--- config.mk ---
export PLATFORM = ihp-sg13g2
export DESIGN_NAME = apb_cmd_bridge
export DESIGN_NICKNAME = d
export VERILOG_FILES = /design/src/rtl/apb_cmd_bridge.sv
export SDC_FILE = /design/constraint.sdc
export NUM_CORES = 1
export LEC_CHECK = 0
export BUFFER_PORTS_ARGS = -buffer_cell sg13g2_buf_2
export CAP_MARGIN = 10
export CORE_ASPECT_RATIO = 1.2
export CORE_MARGIN = 20
export CORE_UTILIZATION = 51
export CTS_CLUSTER_SIZE = 5
export DETAILED_ROUTE_END_ITERATION = 8
export GPL_ROUTABILITY_DRIVEN = 0
export GPL_TIMING_DRIVEN = 0
export HOLD_SLACK_MARGIN = 0.1
export PLACE_DENSITY = 0.85
export SLEW_MARGIN = 20
export SYNTH_ARGS = -nofsm -noshare
export SYNTH_HDL_FRONTEND = slang
export SYNTH_SLANG_ARGS = --single-unit
--- constraint.sdc ---
create_clock -name PCLK -period 2.4 [get_ports PCLK]
set_input_delay 0.24 -clock PCLK [delete_from_list [all_inputs] [get_ports PCLK]]
set_output_delay 0.24 -clock PCLK [all_outputs]
set_load 0.005 [all_outputs]
--- src/rtl/apb_cmd_bridge.sv ---
// Single-command to APB master bridge: IDLE -> SETUP -> ACCESS with back-to-back chaining.
// Optional ACCESS wait-state timeout is enabled by defining APB_CMD_BRIDGE_TIMEOUT_EN.
module apb_cmd_bridge #(
    parameter int ADDR_WIDTH     = 32,
    parameter int DATA_WIDTH     = 32,
    parameter int TIMEOUT_CYCLES = 16
) (
    input  logic                  PCLK,
    input  logic                  PRESETn,
    input  logic                  req_valid,
    output logic                  req_ready,
    input  logic                  req_write,
    input  logic [ADDR_WIDTH-1:0] req_addr,
    input  logic [DATA_WIDTH-1:0] req_wdata,
    output logic                  rsp_valid,
    output logic [DATA_WIDTH-1:0] rsp_rdata,
    output logic                  rsp_err,
    output logic                  PSEL,
    output logic                  PENABLE,
    output logic                  PWRITE,
    output logic [ADDR_WIDTH-1:0] PADDR,
    output logic [DATA_WIDTH-1:0] PWDATA,
    input  logic                  PREADY,
    input  logic                  PSLVERR,
    input  logic [DATA_WIDTH-1:0] PRDATA
);

    // state  | meaning
    // IDLE   | no transfer, command accepted here
    // SETUP  | PSEL=1, PENABLE=0 for exactly one cycle
    // ACCESS | PSEL=1, PENABLE=1 until PREADY (or timeout)
    typedef enum logic [1:0] {
        S_IDLE   = 2'd0,
        S_SETUP  = 2'd1,
        S_ACCESS = 2'd2
    } state_t;

    state_t                state_q, state_d;
    logic                  pwrite_q, pwrite_d;
    logic [ADDR_WIDTH-1:0] paddr_q, paddr_d;
    logic [DATA_WIDTH-1:0] pwdata_q, pwdata_d;
    logic                  rsp_valid_q, rsp_valid_d;
    logic [DATA_WIDTH-1:0] rsp_rdata_q, rsp_rdata_d;
    logic                  rsp_err_q, rsp_err_d;

`ifdef APB_CMD_BRIDGE_TIMEOUT_EN
    localparam int CNT_W = $clog2(TIMEOUT_CYCLES + 1);
    logic [CNT_W-1:0] tmo_cnt_q, tmo_cnt_d;
    logic             tmo_hit;

    assign tmo_hit = (tmo_cnt_q == CNT_W'(TIMEOUT_CYCLES - 1));
`endif

    always_comb begin
        state_d     = state_q;
        pwrite_d    = pwrite_q;
        paddr_d     = paddr_q;
        pwdata_d    = pwdata_q;
        rsp_valid_d = 1'b0;
        rsp_rdata_d = rsp_rdata_q;
        rsp_err_d   = rsp_err_q;
        req_ready   = 1'b0;
        PSEL        = 1'b0;
        PENABLE     = 1'b0;
`ifdef APB_CMD_BRIDGE_TIMEOUT_EN
        tmo_cnt_d   = tmo_cnt_q;
`endif
        case (state_q)
            S_IDLE: begin
                req_ready = 1'b1;
            end
            S_SETUP: begin
                PSEL    = 1'b1;
                state_d = S_ACCESS;
            end
            S_ACCESS: begin
                PSEL      = 1'b1;
                PENABLE   = 1'b1;
                req_ready = PREADY;
                if (PREADY) begin
                    rsp_valid_d = 1'b1;
                    rsp_rdata_d = pwrite_q ? '0 : PRDATA;
                    rsp_err_d   = PSLVERR;
                    state_d     = S_IDLE;
`ifdef APB_CMD_BRIDGE_TIMEOUT_EN
                end else if (tmo_hit) begin
                    rsp_valid_d = 1'b1;
                    rsp_rdata_d = '0;
                    rsp_err_d   = 1'b1;
                    state_d     = S_IDLE;
                end else begin
                    tmo_cnt_d = tmo_cnt_q + 1'b1;
`endif
                end
            end
            default: state_d = S_IDLE;
        endcase

        // Acceptance overrides the return to IDLE, giving the back-to-back path.
        if (req_valid && req_ready) begin
            state_d  = S_SETUP;
            pwrite_d = req_write;
            paddr_d  = req_addr;
            if (req_write) begin
                pwdata_d = req_wdata;
            end
`ifdef APB_CMD_BRIDGE_TIMEOUT_EN
            tmo_cnt_d = '0;
`endif
        end
    end

    always_ff @(posedge PCLK or negedge PRESETn) begin
        if (!PRESETn) begin
            state_q     <= S_IDLE;
            pwrite_q    <= 1'b0;
            paddr_q     <= '0;
            pwdata_q    <= '0;
            rsp_valid_q <= 1'b0;
            rsp_rdata_q <= '0;
            rsp_err_q   <= 1'b0;
        end else begin
            state_q     <= state_d;
            pwrite_q    <= pwrite_d;
            paddr_q     <= paddr_d;
            pwdata_q    <= pwdata_d;
            rsp_valid_q <= rsp_valid_d;
            rsp_rdata_q <= rsp_rdata_d;
            rsp_err_q   <= rsp_err_d;
        end
    end

`ifdef APB_CMD_BRIDGE_TIMEOUT_EN
    always_ff @(posedge PCLK or negedge PRESETn) begin
        if (!PRESETn) begin
            tmo_cnt_q <= '0;
        end else begin
            tmo_cnt_q <= tmo_cnt_d;
        end
    end
`endif

    assign PWRITE    = pwrite_q;
    assign PADDR     = paddr_q;
    assign PWDATA    = pwdata_q;
    assign rsp_valid = rsp_valid_q;
    assign rsp_rdata = rsp_rdata_q;
    assign rsp_err   = rsp_err_q;

endmodule

Word level (Yosys, flattened, before mapping)

Cells that the tools add are included.

Word-level logic and storage cells: 26
Output and inout port bits: 102
Input bits: 102
Register bits: 101

Reduce and logical (&&, ||, !) cells: 6
Muxes and demuxes: 9
Equality and inequality tests: 4

Operators by type and width:

| operator                                             | count |
|---|---|
| 2-to-1 mux 32 bit                                    | 1 |
| one-hot mux 2 bit (3 select lines)                   | 1 |
| AND reduction 2 bit                                  | 3 |
| 2-to-1 mux 1 bit                                     | 4 |
| 2-to-1 mux 2 bit                                     | 2 |
| != test 3 bit (second input constant)                | 1 |
| equality test 2 x 1 -> 1 bit (second input constant) | 1 |
| equality test 2 bit (second input constant)          | 1 |
| zero test 2 bit                                      | 1 |
| != test 2 bit (second input constant)                | 1 |
| one-hot mux 1 bit (2 select lines)                   | 1 |
| OR reduction 2 bit                                   | 1 |
| logical AND 1 bit                                    | 1 |

Depth between registers and ports, before layout

Gate-level depths: netlist of the first run.

Word-level depth: 5
Depth in mapped cells: 6
Mapped depth without buffers: 3

Worst setup path before layout of the first run

OpenSTA, ideal clock, no wires.

Kind: input -> register
Start point: input req_valid
End point: register pwdata_q[10] (netlist: PWDATA[10])
Path buffers: 2
Path slack: 1.499 ns
Arrival time: 0.783 ns
Cell stages on the path: 5
Setup time: 0.118 ns
Required time: 2.282 ns
Path through: inv_1 or4_1 buf_8 buf_16 mux2_1

Longest elaborated chain between the ends: 2

RTL lines:

| item                          | RTL line | text |
|---|---|---|
| start: declaration            | 10       | `input logic req_valid,` |
| logical AND 1 bit             | 100      | `if (req_valid && req_ready) begin` |
| AND reduction 2 bit (no line) | -        |  |
| end signal: assignment        | 126      | `pwdata_q <= pwdata_d;` |
| end: declaration              | 41       | `logic [DATA_WIDTH-1:0] pwdata_q, pwdata_d;` |

Every way passes these cells.
A chain may end at the register's enable or synchronous reset.

Final worst setup path of the first run

Start point: input PREADY
End point: register rsp_rdata_q[22] (netlist: rsp_rdata[22])

Longest elaborated chain between the ends: 1

RTL lines:

| item                          | RTL line | text |
|---|---|---|
| start: declaration            | 23       | `input logic PREADY,` |
| AND reduction 2 bit (no line) | -        |  |
| end signal: assignment        | 128      | `rsp_rdata_q <= rsp_rdata_d;` |
| end: declaration              | 43       | `logic [DATA_WIDTH-1:0] rsp_rdata_q, rsp_rdata_d;` |

Every way passes these cells.

==> results of run 1 <==
cells in the final DEF (no fill, tap or decap):
master         netlist  layout
nor2_1               1       1
buf_1                6      39
nor3_1               1       1
mux2_2               3       3
buf_16               3       3
dfrbpq_1           101     101
buf_4                1       2
inv_1                5      16
nand2b_1             2       2
or4_1                1       1
dlygate4sd3_1        0      98
o21ai_1             34      34
nand2_1             65      65
buf_2                5     208
mux2_1              62      62
nand3b_1             1       1
buf_8                4      20
nor2b_2              1       1
metal layers:
layer | share of wire | wire [µm]
Metal3 | 0.34 | 7470
Metal5 | 0 | 0
Metal2 | 0.62 | 13800
Metal4 | 0.043 | 961
path summary, 6_finish.rpt:
| check | end | slack [ns] | cells after the start |
|---|---|---|---|
| min in group PCLK | state_q[0] | 0.28 | 5 |
| max in group asynchronous | rsp_rdata[25] | 1.42 | 4 |
| min reg2reg | rsp_rdata[23] | 0.29 | 2 |
| min | rsp_rdata[28] | 0.28 | 2 |
| max | rsp_rdata[22] | 1.04 | 10 |
| max reg2reg | rsp_rdata[22] | 1.12 | 8 |
kinds of logic after synthesis:
group | Yosys count | synth area share
muxes | 65 | 0.161
DFF | 101 | 0.673
AOI/OAI and AO/OA | 34 | 0.0420
buffers and inverters | 24 | 0.0491
and+or+nand+nor | 72 | 0.0743
per-stage QoR:
| step | worst slack [ns] | hold WS [ns] | utilization | std cells |
|---|---|---|---|---|
| floorplan | 1.50 | 0.270 | - | 296 |
| global placement | 0.734 | 0.271 | 0.656 | 499 |
| detailed placement | 1.10 | 0.275 | 0.673 | 532 |
| CTS | 1.07 | 0.100 | 0.812 | 651 |
| global route | 0.988 | 0.239 | 0.820 | 658 |
| finish | 1.04 | 0.276 | 0.820 | 658 |
power groups by stage:
stage | clock network [mW] | logic [mW] | registers, mW
final | 0.941 | 1.20 | 3.21
after global routing | 1.01 | 1.29 | 3.24
after CTS | 0.943 | 1.15 | 3.18
after detailed placement | 0 | 1.06 | 3.20
after global placement | 0 | 1.01 | 3.18
after floorplan | 0 | 0.401 | 3.18
cell type report:
cell class | instances | share of cell area
clock inverter | 11 | 0.00521
clock buffer | 17 | 0.0341
inverter | 5 | 0.00237
sequential | 101 | 0.431
buffer | 19 | 0.0291
timing repair buffer | 334 | 0.321
multi-input combinational | 171 | 0.178
sequential cells by signal (all words and copies together), names as in the netlist:
name / count
PADDR: 32
PWDATA: 32
rsp_rdata: 32
state_q: 2
PWRITE: 1
rsp_err: 1
rsp_valid: 1
worst max-delay path, stage by stage:
cell and delay (ns):
dlygate4sd3_1 0.36, buf_2 0.09, nand3b_1 0.04, buf_1 0.09, buf_2 0.09, buf_1 0.16, buf_2 0.13, buf_1 0.16
nand2_1 0.11, o21ai_1 0.06
==> summary.md, run 1 <==
| Metric | Value |
|---|---|
| Metal2 usage | 0.355 |
| Design area | 0.0115 mm² |
| Latest clock arrival within the worst-skew pair | 0.34 ns |
| Antenna violations before repair | 0 |
| Crit end category | flip-flop |
| Synthesized netlist cell count | 296 |
| Buffers on Ports | 203 |
| ANT cells | 0 |
| Worst flop-to-flop path startpoint | state_q[0] |
| Largest net degree at the start of global routing | 17 |
| GR Util Metal3 | 0.131 |
| Die Y | 171 µm |
| Worst-Margin Slew | 0.274 ns |
| GR Metal4 Demand/Resource | 0.00565 |
| Seq cells post-synth | 101 |
| VDD IR-drop max | 4.38 mV |
| Count leader, synth | dfrbpq_1 |
| Pins over their slew limit | 0 |
| DRC Markers | 0 |
| Vias per inst | 5.63 |
| Sequential area share after synthesis | 0.673 |
| Worst Path Arrival | 1.56 ns |
| Clock Power Share | 0.176 |
| TritonCTS clock tree | done |
| Synth cell types | 17 |
| Leakage | 283 nW |
| Die ar. | 0.0257 mm² |
| Initial Util | 0.525 |
| Crit path from | PREADY |
| Die X | 150 µm |
| Area contributors post-synth | dfrbpq_1 (67%), mux2_1 (15%), nand2_1 (6.4%) |
| Site row count | 34 |
| Cts bufs inserted | 17 |
| Reg clk slew, reported paths | 0.04 ns |
| Combinational share of power | 0.224 |
| Area leader, netlist | dfrbpq_1 |
| Clock Path Buffers | 2 |
| Worst path required time | 2.60 ns |
| # IOs | 204 |
| GRT overflow | 0 |
| Netlist Area Pre-Place | 0.00735 mm² |
| Worst setup SP type | primary input |
| Max H-tree Level | 4 |
| Status | complete, but fails checks |
| Worst Hold Class | in -> async |
| Wire length per cell | 33.8 µm |
| Final count of hold timing violations | 0 |
| Switching pwr | 1.14 mW |
| Setup_tns | 0 ns |
| Detail Route Antenna Nets | 0 |
| Vias in the first global route | 3644 |
| Switch share | 0.214 |
| Leading register cell type out of synthesis | dfrbpq_1 |
| Setup bufs post-CTS | 0 |
| Final setup fails | 0 |
| Pint | 4.20 mW |
| Total Power | 5.34 mW |
| RSZ-0062 raised after global routing | false |
| PwrDens | 465 mW/mm² |
| Syn_area_per_cell | 24.8 µm² |
| Share of power burned in registers | 0.600 |
| Clk Tree Root Cell | buf_4 |
| Grt peak-use layer | Metal2 |
| Clock sink count | 101 |
| Total Routed Length | 22.2 mm |
| Initial drt markers | 243 |
| Max cap viols | 0 |
| Fmax | 738 MHz |
| Worst-path maximum fanout | 8 |
| Share of layout cells above drive strength 1 | 0.360 |
| Dpl cell area | 0.00943 mm² |
| Crit share post-route | 0.565 |
| Dpl hpwl | 14.4 mm |
| Slew headroom | 0.891 |
| Post-CTS sizing | 0 |
| Hold-fix buffers at CTS | 91 |
| First-pass GRT wire length | 30.8 mm |
| Max-fanout violation count | 1 |
| Reg area | 0.00495 mm² |
| Multi-input logic area | 0.00204 mm² |
| Tapcell count | 0 |
| Syn. warnings | 1 |
| Commonest cells post-synth | dfrbpq_1 (101), nand2_1 (65), mux2_1 (62), o21ai_1 (34), buf_1 (6) |
| Synthesized Nets | 398 |
| Final net count | 751 |
| DR vias | 3703 |
| Minimum clock period | 1.36 ns |
| Fill cell count | 468 |
| Failing checks | fanout limit |
| Crit Path Class | in -> reg |
| TritonRoute pass-1 iters | 4 |
| Global Route Usage Sum | 0.116 |
| Area growth, synth to finish | 56.2% |
| Setup Skew | 0.00628 ns |
| Core area | 0.0140 mm² |
| Top cell type's share of synthesized area | 0.673 |
Note: power is estimated with default switching activity, not from simulation.
==> run 2, diff against run 1 <==
- CORE_UTILIZATION: 51 -> 48
- PLACE_DENSITY: 0.85 -> 0.8
- clock period: 2.4 -> 1.3 ns (I/O delays scaled with it)
==> summary.md, run 2 (same netlist as run 1, synthesis figures left out) <==
| Metric | Value |
|---|---|
| Max cap viols | 0 |
| Initial Util | 0.495 |
| Final setup fails | 0 |
| Pins over their slew limit | 0 |
| Commonest cells after routing, fill and taps aside | buf_2 (212), dfrbpq_1 (101), dlygate4sd3_1 (98), nand2_1 (65), mux2_1 (62) |
| Die X | 153 µm |
| Vias in the first global route | 3778 |
| Crit end category | flip-flop |
| First-pass GRT wire length | 30.7 mm |
| Slew headroom | 0.896 |
| Vias per inst | 5.42 |
| Global Route Usage Sum | 0.106 |
| Final core utilization | 0.773 |
| Initial drt markers | 124 |
| Status | complete, but fails checks |
| Setup Skew | 0.00302 ns |
| TritonRoute pass-1 iters | 4 |
| Dpl hpwl | 14.0 mm |
| Crit share post-route | 0.948 |
| Die ar. | 0.0268 mm² |
| Antenna violations before repair | 0 |
| Wire length per cell | 31.8 µm |
| # IOs | 204 |
| Clock Path Buffers | 2 |
| Worst-Margin Slew | 0.260 ns |
| Setup_tns | 0 ns |
| DRC Markers | 0 |
| PwrDens | 850 mW/mm² |
| Worst-path maximum fanout | 8 |
| Setup bufs post-CTS | 0 |
| Routed wl Metal4 | 706 µm |
| GRT overflow | 0 |
| Site row count | 35 |
| Setup WS pre-CTS | 0.0746 ns |
| DR vias | 3564 |
| Core area | 0.0149 mm² |
| Die Y | 176 µm |
| Flop2flop setup slack | 0.08 ns |
| Area growth, synth to finish | 56.3% |
| Commonest non-fill, non-tap cell in the layout | buf_2 |
| DR top layer | Metal4 |
| Worst Path Arrival | 1.44 ns |
| Cell total after placement | 532 |
| TritonCTS clock tree | done |
| Worst setup SP type | primary input |
| Clk Tree Root Cell | buf_4 |
| VDD IR-drop max | 8.83 mV |
| Leakage | 337 nW |
| Final count of hold timing violations | 0 |
| Fmax | 812 MHz |
| Max H-tree Level | 4 |
| Reg clk slew, reported paths | 0.04 ns |
| Total Routed Length | 20.9 mm |
| Failing checks | fanout limit |
| Latest clock arrival within the worst-skew pair | 0.33 ns |
| Clock sink count | 101 |
| RSZ-0062 raised after global routing | false |
| Worst Hold Class | in -> async |
| Largest net degree at the start of global routing | 17 |
| Buffers on Ports | 203 |
| Final net count | 751 |
| Register-to-Register Path Depth | 6 |
| Minimum clock period | 1.23 ns |
| Cts bufs inserted | 17 |
| Routed Metal3 length | 8.21 mm |
| ANT cells | 0 |
| Tapcell count | 0 |
| Share of layout cells above drive strength 1 | 0.366 |
| Final Non-Filler Cells | 658 |
| Worst path required time | 1.51 ns |
| Detail Route Antenna Nets | 0 |
| Metal2 wire length | 12.0 mm |
| Crit Path Class | in -> reg |
| Worst setup margin | 0.0679 ns |
| Max-fanout violation count | 1 |
## run 2: changes by cell type in the layout (fill, tap and decap cells not counted)
cell | previous run | this run
buf_2 | 208 | 212
buf_1 | 39 | 35
## run 2: worst paths after layout
path | startpoint | end
worst max-delay path | PREADY | PWDATA[27]
worst min-delay path | PRESETn | state_q[1]
worst max register to register | state_q[1] | PWDATA[27]
worst min register to register | rsp_rdata[22] | rsp_rdata[22]
max in group asynchronous | PRESETn | PADDR[12]
min in group PCLK | req_valid | state_q[0]
## run 2: timing repair
item | 4_1_cts | 5_1_grt
endpoints found under the setup margin | 0 | 17
gates resized for setup | 0 | 4
hold endpoints to repair | 98 | 0
hold buffers | 98 | 0
## run 2: critical path, stage by stage
cell and delay (ns):
dlygate4sd3_1 0.38, buf_2 0.10, nor2b_2 0.08, or4_1 0.11, buf_8 0.10, buf_16 0.08, buf_1 0.23, mux2_1 0.23
## run 2: through the flow
stage          power [mW]  area [µm²]  hold slack, ns
2_1_floorplan        6.61        7350           0.212
3_3_place_gp         7.73        9190           0.272
3_5_place_dp         7.84        9430           0.277
4_1_cts              9.72       11500           0.116
5_1_grt              10.2       11500           0.116
6_report             9.76       11500           0.121
## run 2: per-layer routing
layer	GRT usage	vias to the layer above
Metal2	0.295	1673
Metal4	0	0
Metal5	0	-
Metal1	-	1798
Metal3	0.146	93
## run 2: layout make-up
| cell class | instances | area (µm²) |
|---|---|---|
| Sequential cell | 101 | 4950 |
| Timing Repair Buffer | 334 | 3690 |
| Fill cell | 533 | 3370 |
| Multi-Input combinational cell | 171 | 2040 |
| Clock buffer | 17 | 392 |
| Buffer | 19 | 334 |
| Clock inverter | 11 | 59.9 |
| Inverter | 5 | 27.2 |
## run 2: report_power, final
group	switching, mW	internal (mW)	total (mW)
logic	0.899	1.26	2.16
registers	0.361	5.54	5.90
clock network	0.752	0.953	1.70
total	2.01	7.75	9.76
==> run 3, diff against run 2 <==
--- a/config.mk
+++ b/config.mk
@@ -7,3 +7,3 @@
 export LEC_CHECK = 0
-export BUFFER_PORTS_ARGS = -buffer_cell sg13g2_buf_2
+export BUFFER_PORTS_ARGS = -buffer_cell sg13g2_buf_4
 export CAP_MARGIN = 10
==> constraint.sdc (replaced) <==
create_clock -name PCLK -period 1.3 [get_ports PCLK]
set_input_delay 0.065 -clock PCLK [delete_from_list [all_inputs] [get_ports PCLK]]
set_output_delay 0.065 -clock PCLK [all_outputs]
set_load 0.005 [all_outputs]
==> summary.md, run 3 (same netlist as run 1, synthesis figures left out) <==
| Metric | Value |
|---|---|
| Status | complete, but fails checks |
| Failing checks | fanout limit |
| Setup Skew | 0.00363 ns |
| Latest clock arrival within the worst-skew pair | 0.33 ns |
| CP peak stage delay | 0.23 ns |
| First-pass GRT wire length | 32.9 mm |
| Final count of hold timing violations | 0 |
| Tapcell count | 0 |
| Cell total after placement | 531 |
| Global Route Usage Sum | 0.113 |
| Vias per inst | 5.40 |
| Slew headroom | 0.896 |
| Crit path max-delay family | buffers and inverters |
| Initial drt markers | 162 |
| CP bufs+invs | 5 |
| Site row count | 35 |
| Worst-path maximum fanout | 8 |
| Worst-Margin Slew | 0.261 ns |
| PwrDens | 825 mW/mm² |
| ANT cells | 0 |
| TritonCTS clock tree | done |
| Clk Tree Root Cell | buf_4 |
| Crit end category | flip-flop |
| Worst Path Arrival | 1.43 ns |
| Minimum clock period | 1.23 ns |
| Core area | 0.0149 mm² |
| Max H-tree Level | 4 |
| Final net count | 752 |
| Design area | 0.0126 mm² |
| Commonest non-fill, non-tap cell in the layout | buf_4 |
| Cts bufs inserted | 17 |
| Die ar. | 0.0268 mm² |
| Setup_tns | 0 ns |
| Share of layout cells above drive strength 1 | 0.367 |
| # IOs | 204 |
| Fmax | 810 MHz |
| Worst Hold Class | in -> reg |
| Max cap viols | 0 |
| Clock Path Buffers | 2 |
| Final setup fails | 0 |
| Pins over their slew limit | 0 |
| Total Routed Length | 22.2 mm |
| Vias in the first global route | 3966 |
| Die X | 153 µm |
| GRT overflow | 0 |
| Reg clk slew, reported paths | 0.04 ns |
| Buffers on Ports | 203 |
| Crit Path Class | reg -> reg |
| Setup bufs post-CTS | 0 |
| Initial Util | 0.495 |
| Die Y | 176 µm |
| Detail Route Antenna Nets | 0 |
| Wire length per cell | 33.6 µm |
| DRC Markers | 0 |
| Dpl hpwl | 15.2 mm |
| Worst setup SP type | flip-flop |
| Total Power | 10.4 mW |
| Worst-path cell chain | nand3b_1 > buf_1 > buf_2 > buf_1 > buf_2 > buf_2 > nand2_1 > o21ai_1 |
| Crit share post-route | 0.950 |
| DR vias | 3561 |
| Leakage | 300 nW |
| TritonRoute pass-1 iters | 4 |
| Largest net degree at the start of global routing | 17 |
| Clock sink count | 101 |
| Most frequent CP cell | buf_2 |
| Dpl cell area | 0.0105 mm² |
| VDD IR-drop max | 21.3 mV |
| Final Non-Filler Cells | 659 |
| Max-fanout violation count | 1 |
| Antenna violations before repair | 0 |
| Worst path required time | 1.49 ns |
| Commonest cells after routing, fill and taps aside | buf_4 (205), dfrbpq_1 (101), dlygate4sd3_1 (100), nand2_1 (65), mux2_1 (62) |
| Area growth, synth to finish | 71.8% |
| CP max stage cell | dfrbpq_1 |
## run 3: cell types whose count changed in the layout (fill, tap and decap cells not counted)
cell	previous run	this run
dlygate4sd3_1	98	100
buf_1	35	33
buf_2	212	10
buf_4	2	205
## run 3: final timing paths
check | cells past startpoint | slack (ns) | end | startpoint
min in group asynchronous | 3 | 0.46 | rsp_rdata[7] | PRESETn
worst min register to register | 2 | 0.29 | rsp_rdata[31] | rsp_rdata[31]
worst min-delay path | 5 | 0.18 | PWDATA[0] | req_write
worst max register to register | 8 | 0.07 | rsp_rdata[18] | state_q[0]
max in group asynchronous | 6 | 0.15 | PWDATA[7] | PRESETn
worst max-delay path | 8 | 0.07 | rsp_rdata[18] | state_q[0]
## run 3: timing repair
action	CTS	global route
hold buffers	100	0
endpoints found under the setup margin	0	26
hold endpoints to repair	104	0
resized for setup	0	5
## run 3: layer usage
| layer | vias up | GRT usage | wire length [µm] |
|---|---|---|---|
| Metal1 | 1804 | - | - |
| Metal2 | 1722 | 0.313 | 13100 |
| Metal3 | 35 | 0.159 | 8870 |
| Metal4 | 0 | 0 | 149 |
| Metal5 | - | 0 | 0 |
## run 3: stage by stage
stage | util | worst slack (ns) | hold slack [ns]
finish | 0.849 | 0.0656 | 0.177
global route | 0.849 | -0.0236 | 0.162
CTS | 0.849 | 0.0567 | 0.167
detailed placement | 0.708 | 0.0677 | 0.237
global placement | 0.693 | 0.345 | 0.237
floorplan | - | 0.441 | 0.147
## run 3: cell type report
class                           count  area [µm²]
Buffer                             19         334
Clock buffer                       17         392
Clock inverter                     11        59.9
Fill cell                         435        2240
Inverter                            5        27.2
Multi-Input combinational cell    171        2040
Sequential cell                   101        4950
Timing Repair Buffer              335        4820
## run 3: worst reg2reg max path: cells and delay by family (launching register included)
| kind | cells | stage delay (ns) |
|---|---|---|
| AOI/OAI and AO/OA | 1 | 0.07 |
| buffers and inverters | 5 | 0.60 |
| DFF | 1 | 0.23 |
| and+or+nand+nor | 2 | 0.19 |
## run 3: power breakdown
part / internal [mW] / switching, mW
logic: 1.76 / 0.968
clock network: 0.954 / 0.779
registers: 5.54 / 0.424
total: 8.25 / 2.17
